## src/rtl/ckpt_pkg.sv

```systemverilog
// Shared definitions for the branch checkpoint controller: default sizes,
// checkpoint id width and the controller state encoding.
package ckpt_pkg;

  localparam int DEFAULT_NUM_CKPT  = 4;
  localparam int DEFAULT_ROB_WIDTH = 4;
  localparam int CKPT_ID_W         = $clog2(DEFAULT_NUM_CKPT);
  localparam int PERF_W            = 16;

  // Controller states, kept as plain constants for older tools downstream.
  typedef logic [1:0] state_t;
  localparam state_t ST_RUN      = 2'd0;
  localparam state_t ST_RECOVER  = 2'd1;
  localparam state_t ST_REDIRECT = 2'd2;

endpackage

```

## src/rtl/ckpt_age_mask.sv

```systemverilog
// Combinational helper: marks every queue slot that is strictly younger than
// slot k, i.e. lies after k and before tail in allocation order.
module ckpt_age_mask
  import ckpt_pkg::*;
#(
  parameter  int NUM_CKPT = DEFAULT_NUM_CKPT,
  localparam int ID_W     = $clog2(NUM_CKPT)
) (
  input  logic [ID_W:0]     head,
  input  logic [ID_W:0]     tail,
  input  logic [ID_W-1:0]   k,
  output logic [NUM_CKPT-1:0] younger
);

  logic [ID_W:0]   occ;
  logic [ID_W-1:0] off_k;
  logic [ID_W-1:0] off_p;

  // Compare each slot's distance from head against k's distance and the occupancy.
  always_comb begin
    occ     = tail - head;
    off_k   = k - head[ID_W-1:0];
    off_p   = '0;
    younger = '0;
    for (int p = 0; p < NUM_CKPT; p++) begin
      off_p      = ID_W'(p) - head[ID_W-1:0];
      younger[p] = (off_p > off_k) && ({1'b0, off_p} < occ);
    end
  end

endmodule

```

## src/rtl/ckpt_ctrl.sv

```systemverilog
// Branch checkpoint controller: allocates map-table snapshots for dispatched
// branches in a circular queue, retires them on correct resolution and runs a
// RECOVER/REDIRECT sequence on a mispredict.
// Optional feature macro: CKPT_PERF_CNT_EN enables the two saturating
// performance counters; without it the counter ports read as zero.
module ckpt_ctrl
  import ckpt_pkg::*;
#(
  parameter  int NUM_CKPT  = DEFAULT_NUM_CKPT,
  parameter  int ROB_WIDTH = DEFAULT_ROB_WIDTH,
  localparam int ID_W      = $clog2(NUM_CKPT)
) (
  input  logic                 clk,
  input  logic                 reset,
  input  logic                 disp_valid,
  input  logic                 disp_is_branch,
  input  logic [ROB_WIDTH-1:0] disp_rob_tag,
  output logic                 disp_stall,
  output logic                 snap_valid,
  output logic [ROB_WIDTH-1:0] snap_tag,
  output logic [NUM_CKPT-1:0]  branch_mask,
  input  logic                 res_valid,
  input  logic [ID_W-1:0]      res_id,
  input  logic                 res_mispredict,
  output logic [ID_W-1:0]      disp_ckpt_id,
  output logic                 recover_valid,
  output logic [ROB_WIDTH-1:0] recover_tag,
  output logic [NUM_CKPT-1:0]  squash_mask,
  output logic [ID_W:0]        ckpt_count,
  output logic [PERF_W-1:0]    perf_full_stall,
  output logic [PERF_W-1:0]    perf_recoveries
);

  localparam logic [ID_W:0] PTR_ONE = (ID_W+1)'(1);

  state_t               state;
  state_t               state_n;
  logic [ID_W:0]        head;
  logic [ID_W:0]        tail;
  logic [ID_W:0]        head_n;
  logic [ID_W:0]        tail_n;
  logic [NUM_CKPT-1:0]  valid;
  logic [NUM_CKPT-1:0]  valid_n;
  logic [NUM_CKPT-1:0]  younger;
  logic [NUM_CKPT-1:0]  kill;
  logic [ROB_WIDTH-1:0] tags [NUM_CKPT];
  logic [NUM_CKPT-1:0]  squash_q;
  logic [ROB_WIDTH-1:0] rtag_q;
  logic                 full;
  logic                 alloc;
  logic                 mispredict;
  logic                 correct;

  // Occupancy comes straight from the pointers so a full queue can never be
  // overwritten, even when a middle entry has already resolved.
  assign full       = (head[ID_W-1:0] == tail[ID_W-1:0]) && (head[ID_W] != tail[ID_W]);
  assign ckpt_count = tail - head;

  assign disp_stall = (state != ST_RUN) || (full && disp_is_branch) ||
                      (res_valid && res_mispredict);
  assign alloc      = disp_valid && disp_is_branch && !disp_stall;

  assign snap_valid   = alloc;
  assign snap_tag     = disp_rob_tag;
  assign disp_ckpt_id = tail[ID_W-1:0];
  assign branch_mask  = valid;

  assign mispredict = res_valid && res_mispredict && valid[res_id];
  assign correct    = res_valid && !res_mispredict && valid[res_id];
  assign kill       = younger | (NUM_CKPT'(1) << res_id);

  assign recover_valid = (state == ST_RECOVER);
  assign recover_tag   = rtag_q;
  assign squash_mask   = squash_q;

  ckpt_age_mask #(.NUM_CKPT(NUM_CKPT)) u_age_mask (
    .head    (head),
    .tail    (tail),
    .k       (res_id),
    .younger (younger)
  );

  // Next queue contents: mispredict truncates at k, otherwise resolve and
  // allocate both apply; head then skips any retired entries up to tail.
  always_comb begin
    valid_n = valid;
    tail_n  = tail;
    head_n  = head;
    if (mispredict) begin
      valid_n = valid & ~kill;
      tail_n  = head + {1'b0, res_id - head[ID_W-1:0]};
    end else begin
      if (correct) begin
        valid_n[res_id] = 1'b0;
      end
      if (alloc) begin
        valid_n[tail[ID_W-1:0]] = 1'b1;
        tail_n                  = tail + PTR_ONE;
      end
    end
    for (int i = 0; i < NUM_CKPT; i++) begin
      if (head_n != tail_n && !valid_n[head_n[ID_W-1:0]]) begin
        head_n = head_n + PTR_ONE;
      end
    end
  end

  // A mispredict always (re)starts recovery; otherwise walk RECOVER -> REDIRECT -> RUN.
  always_comb begin
    state_n = ST_RUN;
    if (mispredict) begin
      state_n = ST_RECOVER;
    end else begin
      case (state)
        ST_RECOVER:  state_n = ST_REDIRECT;
        ST_REDIRECT: state_n = ST_RUN;
        default:     state_n = ST_RUN;
      endcase
    end
  end

  // Register queue state, stored tags and the recovery payload.
  always_ff @(posedge clk) begin
    if (reset) begin
      state    <= ST_RUN;
      head     <= '0;
      tail     <= '0;
      valid    <= '0;
      squash_q <= '0;
      rtag_q   <= '0;
      for (int i = 0; i < NUM_CKPT; i++) begin
        tags[i] <= '0;
      end
    end else begin
      state    <= state_n;
      head     <= head_n;
      tail     <= tail_n;
      valid    <= valid_n;
      squash_q <= mispredict ? kill : '0;
      if (mispredict) begin
        rtag_q <= tags[res_id];
      end
      if (alloc) begin
        tags[tail[ID_W-1:0]] <= disp_rob_tag;
      end
    end
  end

`ifdef CKPT_PERF_CNT_EN
  logic              full_only;
  logic [PERF_W-1:0] perf_stall_q;
  logic [PERF_W-1:0] perf_rec_q;

  assign full_only = (state == ST_RUN) && disp_valid && disp_is_branch && full &&
                     !(res_valid && res_mispredict);

  // Saturating counters for full-queue stalls and recovery entries.
  always_ff @(posedge clk) begin
    if (reset) begin
      perf_stall_q <= '0;
      perf_rec_q   <= '0;
    end else begin
      if (full_only && perf_stall_q != {PERF_W{1'b1}}) begin
        perf_stall_q <= perf_stall_q + PERF_W'(1);
      end
      if (mispredict && perf_rec_q != {PERF_W{1'b1}}) begin
        perf_rec_q <= perf_rec_q + PERF_W'(1);
      end
    end
  end

  assign perf_full_stall = perf_stall_q;
  assign perf_recoveries = perf_rec_q;
`else
  assign perf_full_stall = '0;
  assign perf_recoveries = '0;
`endif

endmodule

```

## config.mk

```make
export PLATFORM = ihp-sg13g2
export DESIGN_NAME = ckpt_ctrl
export DESIGN_NICKNAME = d
export VERILOG_FILES = /design/src/rtl/ckpt_pkg.sv /design/src/rtl/ckpt_age_mask.sv /design/src/rtl/ckpt_ctrl.sv
export SDC_FILE = /design/constraint.sdc
export NUM_CORES = 1
export LEC_CHECK = 0
export ABC_AREA = 1
export BUFFER_PORTS_ARGS = -buffer_cell sg13g2_buf_2
export CAP_MARGIN = 25
export CORE_MARGIN = 22
export CORE_UTILIZATION = 50
export DETAILED_ROUTE_END_ITERATION = 10
export PLACE_DENSITY = 0.75
export REMOVE_ABC_BUFFERS = 1
export SYNTH_ARGS = -nofsm -noshare
export SYNTH_HDL_FRONTEND = slang
export SYNTH_SLANG_ARGS = --single-unit
```

## constraint.sdc

```tcl
create_clock -name clk -period 6.7 [get_ports clk]
set_input_delay 1.675 -clock clk [delete_from_list [all_inputs] [get_ports clk]]
set_output_delay 1.675 -clock clk [all_outputs]
set_load 0.05 [all_outputs]
```

==> results of run 1 <==
## per-stage QoR
| step | setup slack (ns) | instance area, um^2 | cells | util [%] | hold WS (ns) |
|---|---|---|---|---|---|
| after floorplan | 2.15 | 5000 | 434 | - | 0.268 |
| after global placement | 1.92 | 5340 | 472 | 54.9 | 0.277 |
| after detailed placement | 1.82 | 5340 | 472 | 54.9 | 0.286 |
| after CTS | 2.05 | 5490 | 485 | 56.5 | 0.297 |
| after global routing | 1.66 | 5490 | 485 | 56.5 | 0.311 |
| final | 1.96 | 5490 | 485 | 56.5 | 0.300 |
## final cells by class
type / instances / area [um^2] / area share, %
clock buffer: 9 / 131 / 2.38
clock inverter: 4 / 21.8 / 0.396
inverter: 40 / 230 / 4.20
multi-input combinational: 290 / 2510 / 45.8
sequential: 36 / 1760 / 32.1
tie: 68 / 494 / 8.99
timing repair buffer: 38 / 339 / 6.18
## worst max-delay path by stage
stage,startpoint,endpoint,slack [ns],cells after the start
2_1_floorplan,res_mispredict,head[2]$_SDFF_PP0_,2.15,27
3_5_place_dp,res_valid,head[2]$_SDFF_PP0_,1.82,28
4_1_cts,res_valid,head[2]$_SDFF_PP0_,2.05,28
5_1_grt,res_id[0],head[2]$_SDFF_PP0_,1.66,32
6_report,res_valid,head[2]$_SDFF_PP0_,1.96,26
3_3_place_gp,res_valid,head[2]$_SDFF_PP0_,1.92,26
## layer usage
layer   global-route usage (%)  part of all wire, %  routed length, um
Metal2                    18.4                   50               5140
Metal4                   0.165                  3.8                391
Metal3                    11.0                   46               4710
Metal5                       0                0.039                  4
## state kept, by name, summed over array words and instances (netlist names)
| name | cells |
|---|---|
| tail | 3 |
| tags | 16 |
| head | 3 |
| squash_mask | 4 |
| branch_mask | 4 |
| recover_tag | 4 |
| state | 2 |
## power breakdown
| group | switching (mW) | internal (mW) |
|---|---|---|
| combinational | 0.378 | 0.186 |
| clock | 0.0505 | 0.0509 |
| sequential | 0.0102 | 0.312 |
| total | 0.438 | 0.550 |
## worst max-delay path, delay by kind of cell
kind | cells | cell delay, ns
and+or+nand+nor | 22 | 2.60
AOI/OAI and AO/OA | 1 | 0.16
buffers and inverters | 1 | 0.07
xor gates and xnor gates | 2 | 0.31
## synth_stat cells (all sizes together) (2+ instances only)
| master | count | area, um^2 |
|---|---|---|
| nand2 | 132 | 1010 |
| buf | 45 | 376 |
| inv | 40 | 230 |
| dfrbpq | 36 | 1760 |
| nand3 | 36 | 327 |
| nor2 | 36 | 269 |
| o21ai | 23 | 209 |
| a21oi | 17 | 160 |
| xnor2 | 9 | 131 |
| nand2b | 8 | 83.5 |
| nand4 | 8 | 87.1 |
| nor2b | 7 | 67.1 |
| xor2 | 5 | 72.6 |
| a22oi | 4 | 43.4 |
| and2 | 2 | 18.1 |
| nor3 | 2 | 25.4 |
## logic make-up (layout without fill, tap and decap cells)
group | Yosys count | after routing | share of synthesized area [%]
AO/OA/AOI/OAI | 44 | 44 | 8.41
buffers and inverters | 85 | 91 | 12.4
other | 2 | 68 | 0.296
flip-flops | 36 | 36 | 36.0
XOR/XNOR | 14 | 14 | 4.15
AND/OR/NAND/NOR | 232 | 232 | 38.8
==> results by group, run 1 <==
Yosys
  • Yosys warning count: 1
  • Netlist cell types: 30
  • Post-synthesis cell area: 0.00490 mm^2
  • Post-synth top flop: dfrbpq_1
  • Seq cells post-synth: 36
  • Seq/Total Area, Yosys: 36.0%
  • Synth Instances: about 410
  • Post-Syn Area per Cell: about 12 um^2

Placed design
  • Port bufs: 35
  • Hpwl dp: 8.62 mm
  • GPL Wtd Cong: 0.506

Timing
  • Final period utilization: 70.8%
  • Unrepaired setup endpoints after global routing: false
  • Fmax: ~210 MHz
  • Final setup fails: 0
  • Final Hold Viols: 0
  • Max-fanout violation count: 0
  • Setup_tns: 0 ns
  • Worst-margin pin slew: 0.392 ns
  • Clk_skew: between 0.006 and 0.007 ns
  • Relative slew slack: between 80% and 90%
  • Post-layout min period: 4.74 ns
  • Final count of pins violating max slew: 0

Route
  • First-pass DRT Iterations: 4
  • DR vias: 2591
  • Via-per-instance ratio: 5.34
  • 1st-iter DRT viols: ~220
  • DRC viols: 0
  • Drt total wl: roughly 10 mm
  • WL per Instance: 21.1 um
  • Detail Route Antenna Nets: 0

Run
  • Maxcap violations: 0

Setup path
  • Most common cell on crit path: nand3_1
  • Crit path max fanout: 8
  • Crit-path slowest cell: nand3_1
  • R2R Path Start: head[1]$_SDFF_PP0_
  • R2R Path End: head[2]$_SDFF_PP0_
  • CP max stage delay: between 0.3 and 0.4 ns
  • Critical path data required time: 6.81 ns
  • CP Class: in -> reg
  • Critical Path Sink Type: register
  • CP arrival: 4.86 ns
  • Worst R2R Path Depth: 27
  • Crit path launch type: primary input
  • R2R setup slack: roughly 3.1 ns

CTS
  • Clk slew on worst S/H paths: approximately 0.040 ns
  • Clock Tree Buf Depth: 2
  • Clock Latency Late Sink: 0.23 ns
  • CTS Buf Count: 9
  • CTS tree: built
  • Cts repair resizes: 0
  • Setup Buffers After CTS: 0
  • CTS Root Cell: buf_4
  • Htree depth: 3
  • Hold_buf cts: 0
  • Clock Sinks: 36

Die
  • Rows: 26
  • Die Area: 0.0204 mm^2
  • Initial Util: 50.4%
  • Die height: 143 um
  • N_taps: 0
  • Core ar.: 0.00972 mm^2
  • I/O pins: 68
  • Die Width: 143 um

Global route
  • First-pass GRT wire length: 16.1 mm
  • Initial antenna violation count: 0
  • Largest net degree at the start of global routing: 9
  • Vias in the first global route: 2570
  • Total grt overflow: 0
  • Total Routing Usage GR: 7.16%

Run status
  • Status: finished, final reports clean

Cells and area
  • Layout cell share with drive strength beyond 1: 14.4%
  • Most common cell after layout, fill and taps aside: nand2_1
  • P&R area growth vs syn: 12.2%
  • Number of diodes: 0
  • Commonest non-fill, non-tap cells in the layout: nand2_1 (118), inv_1 (39), nand3_1 (36), dfrbpq_1 (36), tiehi (36)
  • Number of fill cells: about 620
  • NumNets Final: 495

Pwr
  • Pwr dens: 180 mW/mm^2
  • Maximum vdd drop: 0.00238 V
  • Pleak: 271 nW
  • Total power: 0.988 mW

Worst hold path
  • Min-Delay Endpoint: tags[2][1]$_SDFFCE_PN0P_
  • Hold depth: 2
  • Hold Crit Start: tags[2][1]$_SDFFCE_PN0P_
  • Worst Hold Class: reg -> reg
Power figures use the tool's default switching activity.
==> run 2: changes to the inputs <==
--- a/config.mk
+++ b/config.mk
@@ -5,7 +5,7 @@
 export SDC_FILE = /design/constraint.sdc
 export NUM_CORES = 1
 export LEC_CHECK = 0
-export ABC_AREA = 1
+export ABC_AREA = 0
 export BUFFER_PORTS_ARGS = -buffer_cell sg13g2_buf_2
 export CAP_MARGIN = 25
 export CORE_MARGIN = 22
==> constraint.sdc (replaced) <==
create_clock -name clk -period 4 [get_ports clk]
set_input_delay 1 -clock clk [delete_from_list [all_inputs] [get_ports clk]]
set_output_delay 1 -clock clk [all_outputs]
set_load 0.05 [all_outputs]
==> run 2 against run 1 <==
Effect of this change: synthesized cell count is 17% higher; combinational power is 31% higher; worst hold slack worse by 0.0021 ns; core utilization is 2.7 points lower; via count is 35% higher; critical path type unchanged; clock power is 70% higher; largest cell class unchanged; sequential power is 64% higher; design area is 20% higher; wire length is 40% higher; critical path depth is 10 lower; worst setup slack worse by 1.5 ns.
==> results by group, run 2 <==
CTS
  • CTS Root Cell: buf_4
  • Setup Buffers After CTS: 0 (unchanged)
  • CTS Buf Count: 9 (unchanged)
  • Clk slew on worst S/H paths: 0.04 ns (about the same)
  • Clock Tree Buf Depth: 2 (unchanged)
  • CTS tree: built
  • Htree depth: 3 (unchanged)
  • Clock Sinks: 36 (unchanged)
  • Hold_buf cts: 0 (unchanged)
  • Cts repair resizes: 0 (unchanged)
  • Clock Latency Late Sink: 0.22 ns (about the same)

Route
  • Detail Route Metal3 WL: 6.47 mm (+38%)
  • Metal2 wire length: 6.99 mm (+36%)
  • Via-per-instance ratio: 6.37 (+19%)
  • DRC viols: 0 (unchanged)
  • Drt total wl: 14.3 mm (+40%)
  • WL per Instance: 26.2 um (+24%)
  • WL Metal4: 787 um (+100%)
  • 1st-iter DRT viols: 223 (+3.2%)
  • DR vias: 3485 (+35%)
  • Detail Route Antenna Nets: 0 (unchanged)
  • First-pass DRT Iterations: 4 (unchanged)

Yosys
  • Post-synthesis cell area: 0.00629 mm^2 (+28%)
  • Main area contributors after synthesis: dfrbpq_1 (28%), nand2_1 (6.9%), a21oi_1 (6.6%)
  • Multiplexer area fraction after synthesis: 3.89% (+3.9 points)
  • Seq/Total Area, Yosys: 28.0% (-8.0 points)
  • Post-synthesis xor/xnor area fraction: 2.77% (-1.4 points)
  • Seq cells post-synth: 36 (unchanged)
  • Post-synth top flop: dfrbpq_1
  • Synth Instances: 485 (+17%)
  • Yosys top cell area share: 28.0% (-8.0 points)
  • Yosys warning count: 1 (unchanged)
  • Complex-gate fraction of the synthesized area: 18.7% (+10 points)
  • Commonest cells in the netlist: nand2_1 (60), buf_1 (49), a21oi_1 (46)
  • Simple-Gate Fraction of Synth Area: 31.6% (-7.2 points)
  • Netlist cell types: 46 (+53%)
  • Leading area contributor after synthesis: dfrbpq_1
  • Count leader, synth: nand2_1
  • Largest family of logic cells by synthesized area: simple AND/OR/NAND/NOR gates
  • Post-Syn Area per Cell: 13.0 um^2 (+9.4%)

Timing
  • Final count of pins violating max slew: 0 (unchanged)
  • Unrepaired setup endpoints after global routing: false
  • Setup_tns: 0 ns (unchanged)
  • Post-layout min period: 3.56 ns
  • Final setup fails: 0 (unchanged)
  • Final period utilization: between 80% and 90%
  • Max-fanout violation count: 0 (unchanged)
  • Fmax: ~280 MHz
  • Relative slew slack: 82.8% (-1.6 points)
  • Worst-margin pin slew: 0.432 ns (+0.0404 ns)
  • Clk_skew: 0.00780 ns (+0.00122 ns)
  • Final Hold Viols: 0 (unchanged)

Setup path
  • Worst R2R Path Depth: 16 (-41%)
  • CP arrival: 3.63 ns (-1.23 ns)
  • R2R Path Start: tail[0]$_SDFF_PP0_
  • Crit path launch type: primary input
  • Critical path data required time: 4.08 ns (-2.73 ns)
  • Worst setup path start: res_mispredict
  • Critical Path Sink Type: register
  • Crit path capture: head[0]$_SDFF_PP0_
  • Crit path max fanout: 8 (unchanged)
  • CP Class: in -> reg
  • R2R setup slack: 0.78 ns (-2.29 ns)
  • R2R Path End: head[0]$_SDFF_PP0_

Global route
  • Total grt overflow: 0 (unchanged)
  • Vias in the first global route: 3397 (+32%)
  • First-pass GRT wire length: 21.9 mm (+36%)
  • Total Routing Usage GR: 7.91% (+0.74 points)
  • Largest net degree at the start of global routing: 9 (unchanged)
  • Initial antenna violation count: 0 (unchanged)

Die
  • I/O pins: 68 (unchanged)
  • Initial Util: 51.3% (+0.92 points)
  • Core ar.: 0.0123 mm^2 (+26%)
  • Die Area: 0.0244 mm^2 (+19%)
  • Die Width: 156 um (+9.2%)
  • Rows: 29 (+12%)
  • N_taps: 0 (unchanged)
  • Die height: 156 um (+9.2%)

Cells and area
  • Most common cell after layout, fill and taps aside: nand2_1
  • Final Non-Filler Cells: 547 (+13%)
  • NumNets Final: 557 (+13%)
  • Max FFs per register: 16 (unchanged)
  • P&R area growth vs syn: 4.93%
  • Commonest non-fill, non-tap cells in the layout: nand2_1 (60), a21oi_1 (46), dfrbpq_1 (36), tiehi (36), buf_2 (36)
  • Layout cell share with drive strength beyond 1: 12.4% (-2.0 points)
  • Largest reg by FF count: tags
  • Number of diodes: 0 (unchanged)

Placed design
  • GPL Wtd Cong: 0.551 (+9.0%)
  • Port bufs: 35 (unchanged)
  • Hpwl dp: 11.6 mm (+35%)
  • Placed Cells: 534 (+13%)

Pwr
  • Maximum vdd drop: 0.00504 V (+110%)
  • Pleak: 376 nW (+39%)
  • Pwr dens: 218 mW/mm^2 (+21%)

Run status
  • Status: finished, final reports clean

Worst hold path
  • Worst Hold Class: reg -> reg

Run
  • Maxcap violations: 0 (unchanged)
[run 2: per-stage QoR]
stage | setup slack (ns) | hold WS, ns | total power [mW] | util (%) | cell area (um^2)
3_5_place_dp | 0.244 | 0.289 | 1.25 | 52.6 | 6450
5_1_grt | 0.290 | 0.316 | 1.52 | 53.8 | 6600
2_1_floorplan | 0.689 | 0.263 | 1.07 | - | 5920
4_1_cts | 0.475 | 0.301 | 1.43 | 53.8 | 6600
3_3_place_gp | 0.316 | 0.285 | 1.23 | 52.6 | 6450
6_report | 0.442 | 0.298 | 1.44 | 53.8 | 6600
[run 2: worst max-delay path, stage by stage]
cell	delay, ns
buf_2	0.09
and2_2	0.16
or4_1	0.14
nand2b_2	0.10
buf_1	0.20
nand4_1	0.30
a22oi_1	0.15
and3_1	0.23
mux2_1	0.19
a221oi_1	0.30
o21ai_1	0.12
and4_2	0.15
a21o_2	0.16
mux2_1	0.15
nand2_2	0.05
a221oi_1	0.15
[run 2: cell type report]
type                            instances  area, um^2
Multi-Input combinational cell        353        3590
Clock buffer                            9         131
Inverter                               13        76.2
Sequential cell                        36        1760
Tie cell                               68         494
Timing Repair Buffer                   64         530
Fill cell                             722        5660
Clock inverter                          4        21.8
[run 2: worst min path at each step]
stage / from / to / cells past startpoint
2_1_floorplan: state[1]$_SDFF_PP0_ / state[1]$_SDFF_PP0_ / 1
3_3_place_gp: recover_tag[2]$_SDFFE_PP0P_ / recover_tag[2]$_SDFFE_PP0P_ / 2
3_5_place_dp: state[1]$_SDFF_PP0_ / state[1]$_SDFF_PP0_ / 1
4_1_cts: state[1]$_SDFF_PP0_ / state[1]$_SDFF_PP0_ / 1
5_1_grt: recover_tag[1]$_SDFFE_PP0P_ / recover_tag[1]$_SDFFE_PP0P_ / 2
6_report: recover_tag[2]$_SDFFE_PP0P_ / recover_tag[2]$_SDFFE_PP0P_ / 2
[run 2: cell families (layout without fill, tap and decap cells)]
logic type,after synthesis,after routing
AND/OR/NAND/NOR,217,217
AO/OA/AOI/OAI,115,115
buffers and inverters,94,90
flip-flops,36,36
XOR/XNOR,12,12
multiplexers,9,9
other,2,68
[run 2: layer usage]
layer | part of all wire [%] | global-route usage [%] | vias up
Metal5 | 0.38 | 0 | -
Metal4 | 5.5 | 0.400 | 4
Metal3 | 45 | 12.6 | 125
Metal2 | 49 | 19.6 | 1619
Metal1 | - | - | 1737
[run 2: report_power, final]
| part | switching [mW] | internal (mW) |
|---|---|---|
| Clock | 0.0877 | 0.0855 |
| Combinational | 0.479 | 0.259 |
| Sequential | 0.0149 | 0.514 |
| Total | 0.582 | 0.859 |
